File: src/rtl/hdmi_sched_pkg.sv
// Shared definitions for the block stream scheduler.
// Holds the scheduler FSM state type, the default beats-per-block and gap lengths,
// and helpers that derive per-instance constants from the pixels-per-beat parameter.
package hdmi_sched_pkg;

    typedef enum logic [1:0] {
        IDLE,
        BLOCK,
        H_GAP,
        V_GAP
    } sched_state_t;

    localparam int PIX_PER_BLK   = 64;
    localparam int DEF_N         = 2;
    localparam int BLK_BEATS     = PIX_PER_BLK / DEF_N;
    localparam int DEF_H_GAP_CYC = 848;
    localparam int DEF_V_GAP_CYC = 299112;

    function automatic int blk_beats(input int n);
        return PIX_PER_BLK / n;
    endfunction

    function automatic int cnt_width(input int max_cnt);
        return $clog2(max_cnt) + 1;
    endfunction

endpackage

File: src/rtl/gap_timer.sv
// Loadable down-counter used to time the idle gaps between strips and frames.
// Ports:
//   clk, rst_n   clock and asynchronous active-low reset
//   load         loads load_val into the counter (takes priority over counting)
//   load_val     number of cycles the gap lasts
//   done         high on the last cycle of the gap (counter at terminal count 1)
module gap_timer #(
    parameter int W = 20
) (
    input  logic         clk,
    input  logic         rst_n,
    input  logic         load,
    input  logic [W-1:0] load_val,
    output logic         done
);

    logic [W-1:0] cnt;

    always_ff @(posedge clk or negedge rst_n) begin
        if (!rst_n) begin
            cnt <= '0;
        end else if (load) begin
            cnt <= load_val;
        end else if (cnt != '0) begin
            cnt <= cnt - W'(1);
        end
    end

    // Loaded on the cycle before the gap begins, so a value of L gives L gap cycles
    // with done on the L-th one.
    assign done = (cnt == W'(1));

endmodule

File: src/rtl/blk_stream_scheduler.sv
// Block stream scheduler: forwards upstream pixel beats as 8x8 blocks toward
// blocks_to_hdmi, inserting an idle gap after each 8-line strip and after each frame.
// Ports:
//   clk, rst_n                        clock, asynchronous active-low reset
//   en                                permits a frame to start (sampled at frame start only)
//   src_valid / src_ready             upstream handshake
//   src_data_y/cr/cb                  upstream pixels, N per beat
//   blk_valid/sob/eob/sof             block framing, registered one cycle after acceptance
//   blk_data_y/cr/cb                  registered pixels, held between valid beats
//   frame_done                        one-cycle pulse on the last cycle of the frame gap
//   underrun                          one-cycle pulse per missing beat inside a block
//   underrun_cnt                      saturating underrun count, cleared at frame start
//                                     (present only with SCHED_UNDERRUN_CNT_EN defined)
//
// state  | meaning
// IDLE   | waiting for en to start a frame
// BLOCK  | accepting beats of the current block
// H_GAP  | idle gap after a strip that is not the last
// V_GAP  | idle gap after the last strip of the frame
module blk_stream_scheduler
    import hdmi_sched_pkg::*;
#(
    parameter int N         = DEF_N,
    parameter int X_RES     = 2160,
    parameter int Y_RES     = 1200,
    parameter int H_GAP_CYC = DEF_H_GAP_CYC,
    parameter int V_GAP_CYC = DEF_V_GAP_CYC
) (
    input  logic                     clk,
    input  logic                     rst_n,
    input  logic                     en,
    input  logic                     src_valid,
    output logic                     src_ready,
    input  logic signed [N-1:0][7:0] src_data_y,
    input  logic signed [N-1:0][7:0] src_data_cr,
    input  logic signed [N-1:0][7:0] src_data_cb,
    output logic                     blk_valid,
    output logic                     blk_sob,
    output logic                     blk_eob,
    output logic                     blk_sof,
    output logic signed [N-1:0][7:0] blk_data_y,
    output logic signed [N-1:0][7:0] blk_data_cr,
    output logic signed [N-1:0][7:0] blk_data_cb,
    output logic                     frame_done,
    output logic                     underrun
`ifdef SCHED_UNDERRUN_CNT_EN
    ,
    output logic [15:0]              underrun_cnt
`endif
);

    localparam int BEATS   = blk_beats(N);
    localparam int BLKS    = X_RES / 8;
    localparam int STRIPS  = Y_RES / 8;
    localparam int BW      = cnt_width(BEATS);
    localparam int KW      = cnt_width(BLKS);
    localparam int SW      = cnt_width(STRIPS);
    localparam int GAP_MAX = (H_GAP_CYC > V_GAP_CYC) ? H_GAP_CYC : V_GAP_CYC;
    localparam int GW      = cnt_width(GAP_MAX);

    sched_state_t  state, state_nxt;
    logic [BW-1:0] beat_cnt;
    logic [KW-1:0] blk_cnt;
    logic [SW-1:0] strip_cnt;
    logic          fire, beat_last, blk_last, strip_last;
    logic          cnt_clr, gap_load, gap_done, underrun_nxt;
    logic [GW-1:0] gap_val;

    assign src_ready    = (state == BLOCK);
    assign fire         = src_ready & src_valid;
    assign beat_last    = (beat_cnt == BW'(BEATS - 1));
    assign blk_last     = (blk_cnt == KW'(BLKS - 1));
    assign strip_last   = (strip_cnt == SW'(STRIPS - 1));
    // Beat 0 has not started the block yet, so a missing beat there is not an underrun.
    assign underrun_nxt = src_ready & ~src_valid & (beat_cnt != '0);

    always_ff @(posedge clk or negedge rst_n) begin
        if (!rst_n) state <= IDLE;
        else        state <= state_nxt;
    end

    always_comb begin
        state_nxt  = state;
        cnt_clr    = 1'b0;
        gap_load   = 1'b0;
        gap_val    = '0;
        frame_done = 1'b0;
        case (state)
            IDLE: begin
                if (en) begin
                    state_nxt = BLOCK;
                    cnt_clr   = 1'b1;
                end
            end
            BLOCK: begin
                if (fire && beat_last && blk_last) begin
                    gap_load = 1'b1;
                    if (strip_last) begin
                        state_nxt = V_GAP;
                        gap_val   = GW'(V_GAP_CYC);
                    end else begin
                        state_nxt = H_GAP;
                        gap_val   = GW'(H_GAP_CYC);
                    end
                end
            end
            H_GAP: begin
                if (gap_done) state_nxt = BLOCK;
            end
            V_GAP: begin
                if (gap_done) begin
                    frame_done = 1'b1;
                    if (en) begin
                        state_nxt = BLOCK;
                        cnt_clr   = 1'b1;
                    end else begin
                        state_nxt = IDLE;
                    end
                end
            end
            default: state_nxt = IDLE;
        endcase
    end

    always_ff @(posedge clk or negedge rst_n) begin
        if (!rst_n) begin
            beat_cnt  <= '0;
            blk_cnt   <= '0;
            strip_cnt <= '0;
        end else if (cnt_clr) begin
            beat_cnt  <= '0;
            blk_cnt   <= '0;
            strip_cnt <= '0;
        end else if (fire) begin
            if (beat_last) begin
                beat_cnt <= '0;
                if (blk_last) begin
                    blk_cnt   <= '0;
                    strip_cnt <= strip_last ? '0 : strip_cnt + SW'(1);
                end else begin
                    blk_cnt <= blk_cnt + KW'(1);
                end
            end else begin
                beat_cnt <= beat_cnt + BW'(1);
            end
        end
    end

    always_ff @(posedge clk or negedge rst_n) begin
        if (!rst_n) begin
            blk_valid   <= 1'b0;
            blk_sob     <= 1'b0;
            blk_eob     <= 1'b0;
            blk_sof     <= 1'b0;
            underrun    <= 1'b0;
            blk_data_y  <= '0;
            blk_data_cr <= '0;
            blk_data_cb <= '0;
        end else begin
            blk_valid <= fire;
            blk_sob   <= fire & (beat_cnt == '0);
            blk_eob   <= fire & beat_last;
            blk_sof   <= fire & (beat_cnt == '0) & (blk_cnt == '0) & (strip_cnt == '0);
            underrun  <= underrun_nxt;
            if (fire) begin
                blk_data_y  <= src_data_y;
                blk_data_cr <= src_data_cr;
                blk_data_cb <= src_data_cb;
            end
        end
    end

    gap_timer #(.W(GW)) u_gap_timer (
        .clk      (clk),
        .rst_n    (rst_n),
        .load     (gap_load),
        .load_val (gap_val),
        .done     (gap_done)
    );

`ifdef SCHED_UNDERRUN_CNT_EN
    always_ff @(posedge clk or negedge rst_n) begin
        if (!rst_n) begin
            underrun_cnt <= '0;
        end else if (cnt_clr) begin
            underrun_cnt <= '0;
        end else if (underrun_nxt && underrun_cnt != 16'hFFFF) begin
            underrun_cnt <= underrun_cnt + 16'd1;
        end
    end
`endif

endmodule

File: config.mk
export PLATFORM = ihp-sg13g2
export DESIGN_NAME = blk_stream_scheduler
export DESIGN_NICKNAME = d
export VERILOG_FILES = /design/src/rtl/hdmi_sched_pkg.sv /design/src/rtl/gap_timer.sv /design/src/rtl/blk_stream_scheduler.sv
export SDC_FILE = /design/constraint.sdc
export NUM_CORES = 1
export LEC_CHECK = 0
export BUFFER_PORTS_ARGS = -buffer_cell sg13g2_buf_2
export CORE_ASPECT_RATIO = 0.7
export CORE_MARGIN = 20
export CORE_UTILIZATION = 58
export DETAILED_ROUTE_END_ITERATION = 8
export PLACE_DENSITY_LB_ADDON = 0.25
export SETUP_SLACK_MARGIN = 0.2
export SLEW_MARGIN = 25
export SYNTH_ARGS = -nofsm -noshare
export SYNTH_HDL_FRONTEND = slang
export SYNTH_SLANG_ARGS = --single-unit
export TNS_END_PERCENT = 1
File: constraint.sdc
create_clock -name clk -period 2.89 [get_ports clk]
set_clock_uncertainty 0.05 [all_clocks]
set_input_delay 0 -clock clk [delete_from_list [all_inputs] [get_ports clk]]
set_output_delay 0 -clock clk [all_outputs]
set_load 0.05 [all_outputs]
### After elaboration in Yosys (flattened, before gate mapping)

Index checks and enable logic that the tools add are counted.

| word-level totals | value |
|---|---|
| flip-flop bits (word level) | 100 |
| bits of input ports | 52 |
| output and inout port bits | 55 |
| logic and storage cells | 85 |

| cells by class | value |
|---|---|
| add/subtract/negate cells | 4 |
| eq/ne operators | 11 |
| muxes and demuxes | 31 |
| bitwise gates (word level) | 8 |
| reduce and logical (&&, ||, !) cells | 15 |

Operators by type and width:

| cell | number |
|---|---|
| 19-bit two-way mux | 3 |
| 9-bit two-way mux | 5 |
| 10-bit two-way mux | 4 |
| 20-bit two-way mux | 2 |
| 20-bit by 1-bit == test with 1-bit output, second input constant | 1 |
| 20-bit nonzero test | 1 |
| 20-bit by 1-bit subtractor with 20-bit output, second input constant | 1 |
| 6-bit two-way mux | 3 |
| 10-bit by 1-bit adder with 10-bit output, second input constant | 1 |
| 10-bit by 9-bit == test with 1-bit output, second input constant | 1 |
| 10-bit logical NOT | 1 |
| 9-bit by 1-bit adder with 9-bit output, second input constant | 1 |
| 9-bit by 8-bit == test with 1-bit output, second input constant | 1 |
| 9-bit logical NOT | 1 |
| 1-bit two-way mux | 8 |
| 2-bit two-way mux | 4 |
| 2-bit one-hot mux with 4 select lines | 1 |
| 2-bit nonzero test | 4 |
| 1-bit bitwise AND | 7 |
| 6-bit by 1-bit adder with 6-bit output, second input constant | 1 |
| 6-bit by 5-bit == test with 1-bit output, second input constant | 1 |
| 6-bit logical NOT | 1 |
| 2-bit inequality test, second input constant | 3 |
| 6-bit nonzero test | 1 |
| other kinds (10) | 12 |

### Depth between registers and ports, before layout

Gate-level depths: netlist of run 1.

| logic depth | value |
|---|---|
| depth in word-level cells | 7 |
| mapped depth | 8 |
| depth with buffers taken out | 6 |

### Cells and area by module

From an unflattened synthesis of run 1, not the netlist that was laid out.

| second synthesis, totals | value |
|---|---|
| cell total of the unflattened synthesis | 397 |
| area total of the unflattened synthesis | 8248.1 µm² |

By module, submodules not included:

| module | times used | cells each | area an instance (µm²) | seq. area each (µm²) |
|---|---|---|---|---|
| blk_stream_scheduler | 1 | 270 | 6187.1 | 3919.1 |
| gap_timer | 1 | 127 | 2061.0 | 979.8 |

### Least setup slack after synthesis of run 1

OpenSTA, ideal clock, no wires.

| timing path | value |
|---|---|
| kind | register to output |
| start point | reg u_gap_timer.cnt[10] |
| end point | out frame_done |
| data arrival time | 1.481 ns |
| data required time | 2.840 ns |
| slack | 1.359 ns |
| stages on the path, launching flop included | 5 |
| buffers on the path | 0 |
| cells stage by stage | dfrbpq_1 -> or4_2 -> nor4_2 -> nand3_1 -> nor3_1 |

| between the ends | value |
|---|---|
| cells in the longest elaborated chain, start to end | 3 |

RTL lines:

| element | line | source |
|---|---|---|
| start: declaration | gap_timer.sv:17 | `logic [W-1:0] cnt;` |
| start signal: assignment | gap_timer.sv:23 | `cnt <= load_val;` |
| start signal: assignment | gap_timer.sv:25 | `cnt <= cnt - W'(1);` |
| 20-bit by 1-bit == test with 1-bit output | gap_timer.sv:31 | `assign done = (cnt == W'(1));` |
| 1-bit two-way mux | blk_stream_scheduler.sv:111 | `if (gap_done) begin` |
| 1-bit two-way mux | blk_stream_scheduler.sv:88 | `case (state)` |
| end: declaration | blk_stream_scheduler.sv:44 | `output logic frame_done,` |

Every way passes these cells.

### Final worst setup path of run 1

| timing path | value |
|---|---|
| start point | reg u_gap_timer.cnt[5] |
| end point | reg beat_cnt[4] |

| between the ends | value |
|---|---|
| cells in the longest elaborated chain, start to end | 4 |
| elaborated cells between the ends (all ways) | 5 |
| classes of those cells | eq/ne (1); mux (3); reduce/logical (1) |

RTL lines:

| element | line | source |
|---|---|---|
| 20-bit by 1-bit == test with 1-bit output * | gap_timer.sv:31 |  |
| 1-bit two-way mux * | blk_stream_scheduler.sv:111 |  |
| 1-bit one-hot mux with 2 select lines * | blk_stream_scheduler.sv:88 |  |
| 6-bit two-way mux or 2-bit nonzero test (tied branches) | - |  |
| end signal: assignment | blk_stream_scheduler.sv:144 | `beat_cnt <= beat_cnt + BW'(1);` |
| end: declaration | blk_stream_scheduler.sv:62 | `logic [BW-1:0] beat_cnt;` |

Mark *: on every way between the ends. The rest lies on a longest branch, timed or not.
A chain may end at the register's enable or synchronous reset.

==> summary.md, run 1 <==
| Metric | Value |
|---|---|
| Fin crit period | 1916 ps |
| NumNets Final | 619 |
| Die width | 180.6 um |
| WHS Endpoint | underrun |
| Initial antenna violation count | 0 |
| WL per Instance | 35.08 um |
| Top-area cell type share of the netlist area | 61.04% |
| Mapped Cells | 375 |
| I/O Buffers | 106 |
| Syn Std Cell Area | 0.008025 mm^2 |
| CTS tree | done |
| Count leader, synth | dfrbpq_1 |
| Vias in the first global route | 3929 |
| Core Area | 0.01325 mm^2 |
| Drt drc | 0 |
| Initial DRC Count | 258 |
| Total setup buffers inserted after CTS | 0 |
| Setup TNS Final | 0 ps |
| TritonCTS Sinks | 100 |
| Tapcells | 0 |
| Antenna Nets Post-Route | 0 |
| Hold path start | src_valid |
| Largest cells by area after synthesis | dfrbpq_1 61%, mux2_1 11%, a21oi_1 3.1% |
| GRT Resource Usage Total | 10.90% |
| Avg Cell Area, Syn | 21.40 um^2 |
| Syn_nets | 427 |
| Antenna cells | 0 |
| Via density | 6.671 |
| Skew-Pair Late Insertion Delay | 300 ps |
| DRT Wirelength | 20.24 mm |
| DR vias | 3849 |
| Area after DPL | 0.009063 mm^2 |
| Relative slew slack | 80.61% |
| Clock transition at path regs | 30 ps |
| Fin Hold WS | 191.0 ps |
| Netlist cell types | 33 |
| Crit path arrival time | 2040 ps |
| DP Wirelength | 11.53 mm |
| R2R Path End | beat_cnt[4] |
| Std-Cell Rows | 25 |
| TritonCTS Buffers | 17 |
| DIE AREA | 0.02500 mm^2 |
| # Max-Cap Violations | 0 |
| Fin util | 80.86% |
| Area grow syn2layout | 33.46% |
| Main synth FF type | dfrbpq_1 |
| Slew Viols, Final | 0 |
| List of most frequent post-synthesis cells | 100 x dfrbpq_1, 49 x mux2_1, 30 x nor2_1 |
| Failing checks | max-fanout violations |
| RSZ-0062 raised after global routing | false |
| Max VDD drop | 2.439 mV |
| Total gr overflow | 0 |
| Area occupied by multi-input gates | 0.002903 mm^2 |
| Max-fanout violation count | 1 |
| Final setup fails | 0 |
| Reg2Reg Depth | 7 |
| Crit path from | u_gap_timer.cnt[5] |
| Die height | 138.4 um |
| First-pass GRT wire length | 30.51 mm |
| Ports | 107 |
| Filler Cell Count | 401 |
| Pin count of the biggest net entering global routing | 17 |
| Post-layout instance area | 0.01071 mm^2 |
| Worst min path class | input pin to flop |
| Layout cell share with drive strength beyond 1 | 22.18% |
| Sequential element share of the synthesized area | 61.04% |
| H-tree depth | 4 |
| Routability cong. | 0.5920 |
| Startpoint class of the critical path | flop |
| #FFs+latches synth | 100 |
| Power Dens Cells | 365.9 mW/mm^2 |
| Yosys warning count | 1 |
| Worst slew pin tran | 486.1 ps |
| Hold Crit Depth | 3 |
| Fin crit share | 66.30% |
| Initial core utilization | 60.59% |
| Fmax | 0.5219 GHz |
| Dominant cell type by area after synthesis | dfrbpq_1 |
| Setup CP Type | flop to flop |
| Reg-to-reg startpoint | u_gap_timer.cnt[5] |
| Register area | 0.004899 mm^2 |
| Worst EP required | 3010 ps |
| Clk buf depth | 2 |
| Fin. Hold Viols | 0 |
| Root buf cell | buf_8 |
| Flop2flop setup slack | 970 ps |
| Outcome | complete, but fails checks |
| Max FO, Critical Path | 8 |
| Drt first pass iters | 4 |
| CP Capture Type | flop |
| Leak | 270.4 nW |
power by group:
part	switching, W	internal (W)	total (W)
logic	0.000350	0.000209	0.000560
clock network	0.000439	0.000841	0.00128
registers	0.0000711	0.00201	0.00208
worst max-delay path, stage by stage (launching register included):
cell,delay (ps)
dfrbpq_1,210
or4_1,260
nor3_1,200
nand3_1,280
o21ai_1,310
buf_1,210
buf_1,200
nor2_1,80
cells by family after synthesis:
logic type,after synthesis,synth area share [%]
and+or+nand+nor,129,15.60
DFF,100,61.04
muxes,49,11.08
AOI/OAI and AO/OA,46,5.516
buffers and inverters,29,2.781
xor gates and xnor gates,22,3.979
per-layer routing:
metal | wire [um] | share of wire, % | GRT usage [%] | vias to the layer above
Metal1 | - | - | - | 1801
Metal2 | 10440 | 52 | 27.25 | 1900
Metal3 | 8838 | 44 | 16.82 | 144
Metal4 | 963 | 4.8 | 0.9209 | 4
Metal5 | 6 | 0.030 | 0 | -
area by class of cell:
class,count,share of cell area (%)
flip-flops and latches,100,45.74
repair buffers,187,18.79
inverters,15,0.7623
clock inverters,12,0.6099
multi-input cells,246,27.10
clock buffers,17,6.996
how the worst max path moves through the flow:
stage	end	slack [ps]	cells past startpoint
finish	beat_cnt[4]	970	7
CTS	beat_cnt[3]	1040	7
global placement	beat_cnt[1]	1170	7
global route	beat_cnt[4]	840	7
floorplan	frame_done	1360	4
detailed placement	beat_cnt[5]	1070	7
registers in the layout, summed over array words and instances, names as in the netlist, 2 cells and up:
register         flops
strip_cnt            9
u_gap_timer.cnt     20
blk_cnt             10
state                2
blk_data_cb         16
beat_cnt             6
blk_data_y          16
blk_data_cr         16
stage by stage:
stage               setup WS [ps]  std cells  total power [W]
floorplan                    1359        375         0.002384
global placement             1174        497         0.002546
detailed placement           1070        497         0.002555
CTS                          1039        577         0.003861
global route                835.2        577         0.004001
finish                      973.9        577         0.003919
repair_timing:
action                    CTS  global route
hold buffers               51             0
resized for setup           0             0
hold endpoints to repair   56             0
placed cells by master, fill, tap and decap left out, types with 8 or more instances in the layout:
cell type / Yosys / routed
mux2_1: 49 / 49
nand3_1: 12 / 12
a21oi_1: 27 / 27
nand2b_1: 8 / 8
nor2_1: 30 / 30
o21ai_1: 12 / 12
nor3_1: 17 / 17
dfrbpq_1: 100 / 100
dlygate4sd3_1: 0 / 51
inv_1: 15 / 27
or4_1: 8 / 8
xnor2_1: 12 / 12
nor4_1: 9 / 9
buf_1: 11 / 30
buf_2: 0 / 106
xor2_1: 10 / 10
buf_16: 0 / 16
nand2_1: 12 / 12
nand4_1: 9 / 9
Note: power is estimated with default switching activity, not from simulation.
==> run 2: changes to the inputs <==
- ABC_AREA: unset -> 1
- CORE_UTILIZATION: 58 -> 49
- clock period: 2.89 -> 1.75 ns (I/O delays scaled with it)
==> summary.md, run 2 <==
| Metric | Value |
|---|---|
| Outcome | complete, but fails checks |
| Failing checks | max-fanout violations |
| Ports | 107 |
| Layout cell share with drive strength beyond 1 | 22.19% |
| CTS tree | done |
| List of most frequent post-synthesis cells | 100 x dfrbpq_1, 52 x nand2_1, 48 x mux2_1 |
| Drt first pass iters | 4 |
| Syn_nets | 483 |
| Setup WS pre-CTS | 257.4 ps |
| Crit path arrival time | 1620 ps |
| Startpoint class of the critical path | flop |
| Wire length on Metal4 | 476 um |
| Relative slew slack | 90.00% |
| Tapcells | 0 |
| Initial DRC Count | 183 |
| CP Capture Type | flop |
| Metal2 Resource Use GR | 20.47% |
| Slew Viols, Final | 0 |
| Crit-path slowest cell | dfrbpq_1 |
| Max-fanout violation count | 1 |
| Die width | 194.6 um |
| Pin count of the biggest net entering global routing | 17 |
| GRT Resource Usage Total | 8.212% |
| Most frequent cells in the layout | 106 x buf_2, 100 x dfrbpq_1, 51 x nand2_1 |
| DR vias | 3727 |
| Worst min path class | input pin to asynchronous set/reset pin |
| Dominant cell type by area after synthesis | dfrbpq_1 |
| I/O Buffers | 106 |
| Max VDD drop | 3.372 mV |
| Top-area cell type share of the netlist area | 59.75% |
| # Max-Cap Violations | 0 |
| DRT Wirelength | 17.44 mm |
| Most flop-heavy register | u_gap_timer.cnt |
| Skew-Pair Late Insertion Delay | 290 ps |
| Fmax | 0.6682 GHz |
| GR Util Metal4 | 0.07884% |
| Std-Cell Rows | 27 |
| NumNets Final | 682 |
| Fin crit share | 85.51% |
| Initial antenna violation count | 0 |
| Power Dens Cells | 478.8 mW/mm^2 |
| Max FO, Critical Path | 6 |
| Critical path's top delay family | simple AND/OR/NAND/NOR gates |
| DP Wirelength | 12.47 mm |
| Setup WS post-layout | 253.5 ps |
| DIE AREA | 0.02885 mm^2 |
| H-tree depth | 4 |
| Drt drc | 0 |
| Netlist cell types | 29 |
| CP max stage delay | 220 ps |
| Final setup fails | 0 |
| Clock transition at path regs | 30 ps |
| Yosys warning count | 1 |
| Fin. Hold Viols | 0 |
| Antenna Nets Post-Route | 0 |
| Root buf cell | buf_8 |
| Worst EP required | 1870 ps |
| Commonest non-fill, non-tap cell in the layout | buf_2 |
| Main synth FF type | dfrbpq_1 |
| Area grow syn2layout | 34.03% |
| Via density | 5.823 |
| Filler Cell Count | 658 |
| Syn Std Cell Area | 0.008199 mm^2 |
| Vias in the first global route | 3953 |
| Antenna cells | 0 |
| Fin crit period | 1496 ps |
| Setup CP Type | flop to flop |
| Setup TNS Final | 0 ps |
| Routability cong. | 0.5581 |
| Worst slew pin tran | 250.7 ps |
| First-pass GRT wire length | 27.27 mm |
| TritonCTS Buffers | 17 |
| Fin cells | 640 |
| Placed insts | 559 |
| #FFs+latches synth | 100 |
| WL per Instance | 27.25 um |
| Total chip power | 0.005262 W |
| CP Depth | 9 |
| Max FFs per register | 20 |
| Global routing usage on Metal3 | 13.23% |
| Initial core utilization | 52.14% |
| Mapped Cells | 431 |
| Metal2 WL | 9.303 mm |
| Core Area | 0.01573 mm^2 |
| GR peak layer | Metal2 |
| Worst path bufs/invs | 1 |
| Sequential element share of the synthesized area | 59.75% |
| RSZ-0062 raised after global routing | true |
| Clk buf depth | 2 |
| Largest cells by area after synthesis | dfrbpq_1 60%, mux2_1 11%, nand2_1 4.6% |
| Count leader, synth | dfrbpq_1 |
| TritonCTS Sinks | 100 |
| WL Metal3 | 7.663 mm |
| Avg Cell Area, Syn | 19.02 um^2 |
| Fin util | 69.89% |
| Worst path cell trace | nor2_2 > nand2_2 > nor3_2 > nand2_2 > nor2b_2 > nand2b_1 > nor2_2 > buf_1 > nor3_1 |
| Total gr overflow | 0 |
| Die height | 148.2 um |
| Reg2Reg Depth | 9 |
| Leak | 393.3 nW |
==> run 2: cell types whose count changed after synthesis, moves of 6 or more <==
cell and delta:
nand2_1 +40, inv_1 +21, nor2_1 +14, a21oi_1 -11
nand3_1 +9, or4_1 -8, nor2_2 +6, nor2b_1 +6
xor2_1 -6
==> run 2: final cells by class <==
cell class                 count  area [um^2]  area share [%]
clock buffer                  17        749.3           6.819
multi-input combinational    280         2983           27.14
timing repair buffer         193         2079           18.92
inverter                      38        214.1           1.948
sequential                   100         4899           44.58
clock inverter                12        65.32          0.5944
==> run 2: logic make-up (layout without fill, tap and decap cells) <==
group,count (synthesis),count (layout),share of synthesized area (%)
AOI/OAI and AO/OA,32,32,3.584
xor gates and xnor gates,17,17,3.010
buffers and inverters,51,260,3.917
DFF,100,100,59.75
muxes,48,48,10.62
and+or+nand+nor,183,183,19.12
==> run 2: final timing paths <==
check	from	endpoint	slack (ps)
setup reg to reg	u_gap_timer.cnt[0]	u_gap_timer.cnt[14]	250
min in group clk	src_valid	underrun	190
hold / removal	rst_n	blk_data_y[1]	50
max in group asynchronous	rst_n	u_gap_timer.cnt[4]	1170
setup / recovery	u_gap_timer.cnt[0]	u_gap_timer.cnt[14]	250
hold reg to reg	u_gap_timer.cnt[19]	u_gap_timer.cnt[19]	230
==> run 2: worst register-to-register path: stages (launching register included) <==
cell and delay (ps):
dfrbpq_1 220, nor2_2 130, nand2_2 110, nor3_2 200
nand2_2 120, nor2b_2 100, nand2b_1 140, nor2_2 80
buf_1 150, nor3_1 70
==> run 2: metal layers <==
layer | vias to the layer above | share of wire [%]
Metal5 | - | 0
Metal4 | 0 | 2.7
Metal3 | 75 | 44
Metal2 | 1731 | 53
Metal1 | 1921 | -
==> run 2: timing repair <==
action	4_1_cts	5_1_grt
gates resized for setup	0	1
setup buffers	0	2
endpoints found under the setup margin	0	31
hold buffers	50	0
hold endpoints to repair	52	0
==> run 2: where the power goes <==
group | switching, W | internal, W
Clock | 0.000688 | 0.00139
Combinational | 0.0000557 | 0.0000943
Sequential | 0 | 0.00304
Total | 0.000744 | 0.00452
==> run 2: through the flow <==
stage,area (um^2),hold WS (ps)
after floorplan,8199,10.13
after global placement,9324,93.92
after detailed placement,9324,105.1
after CTS,10960,30.14
after global routing,10990,52.99
final,10990,52.41
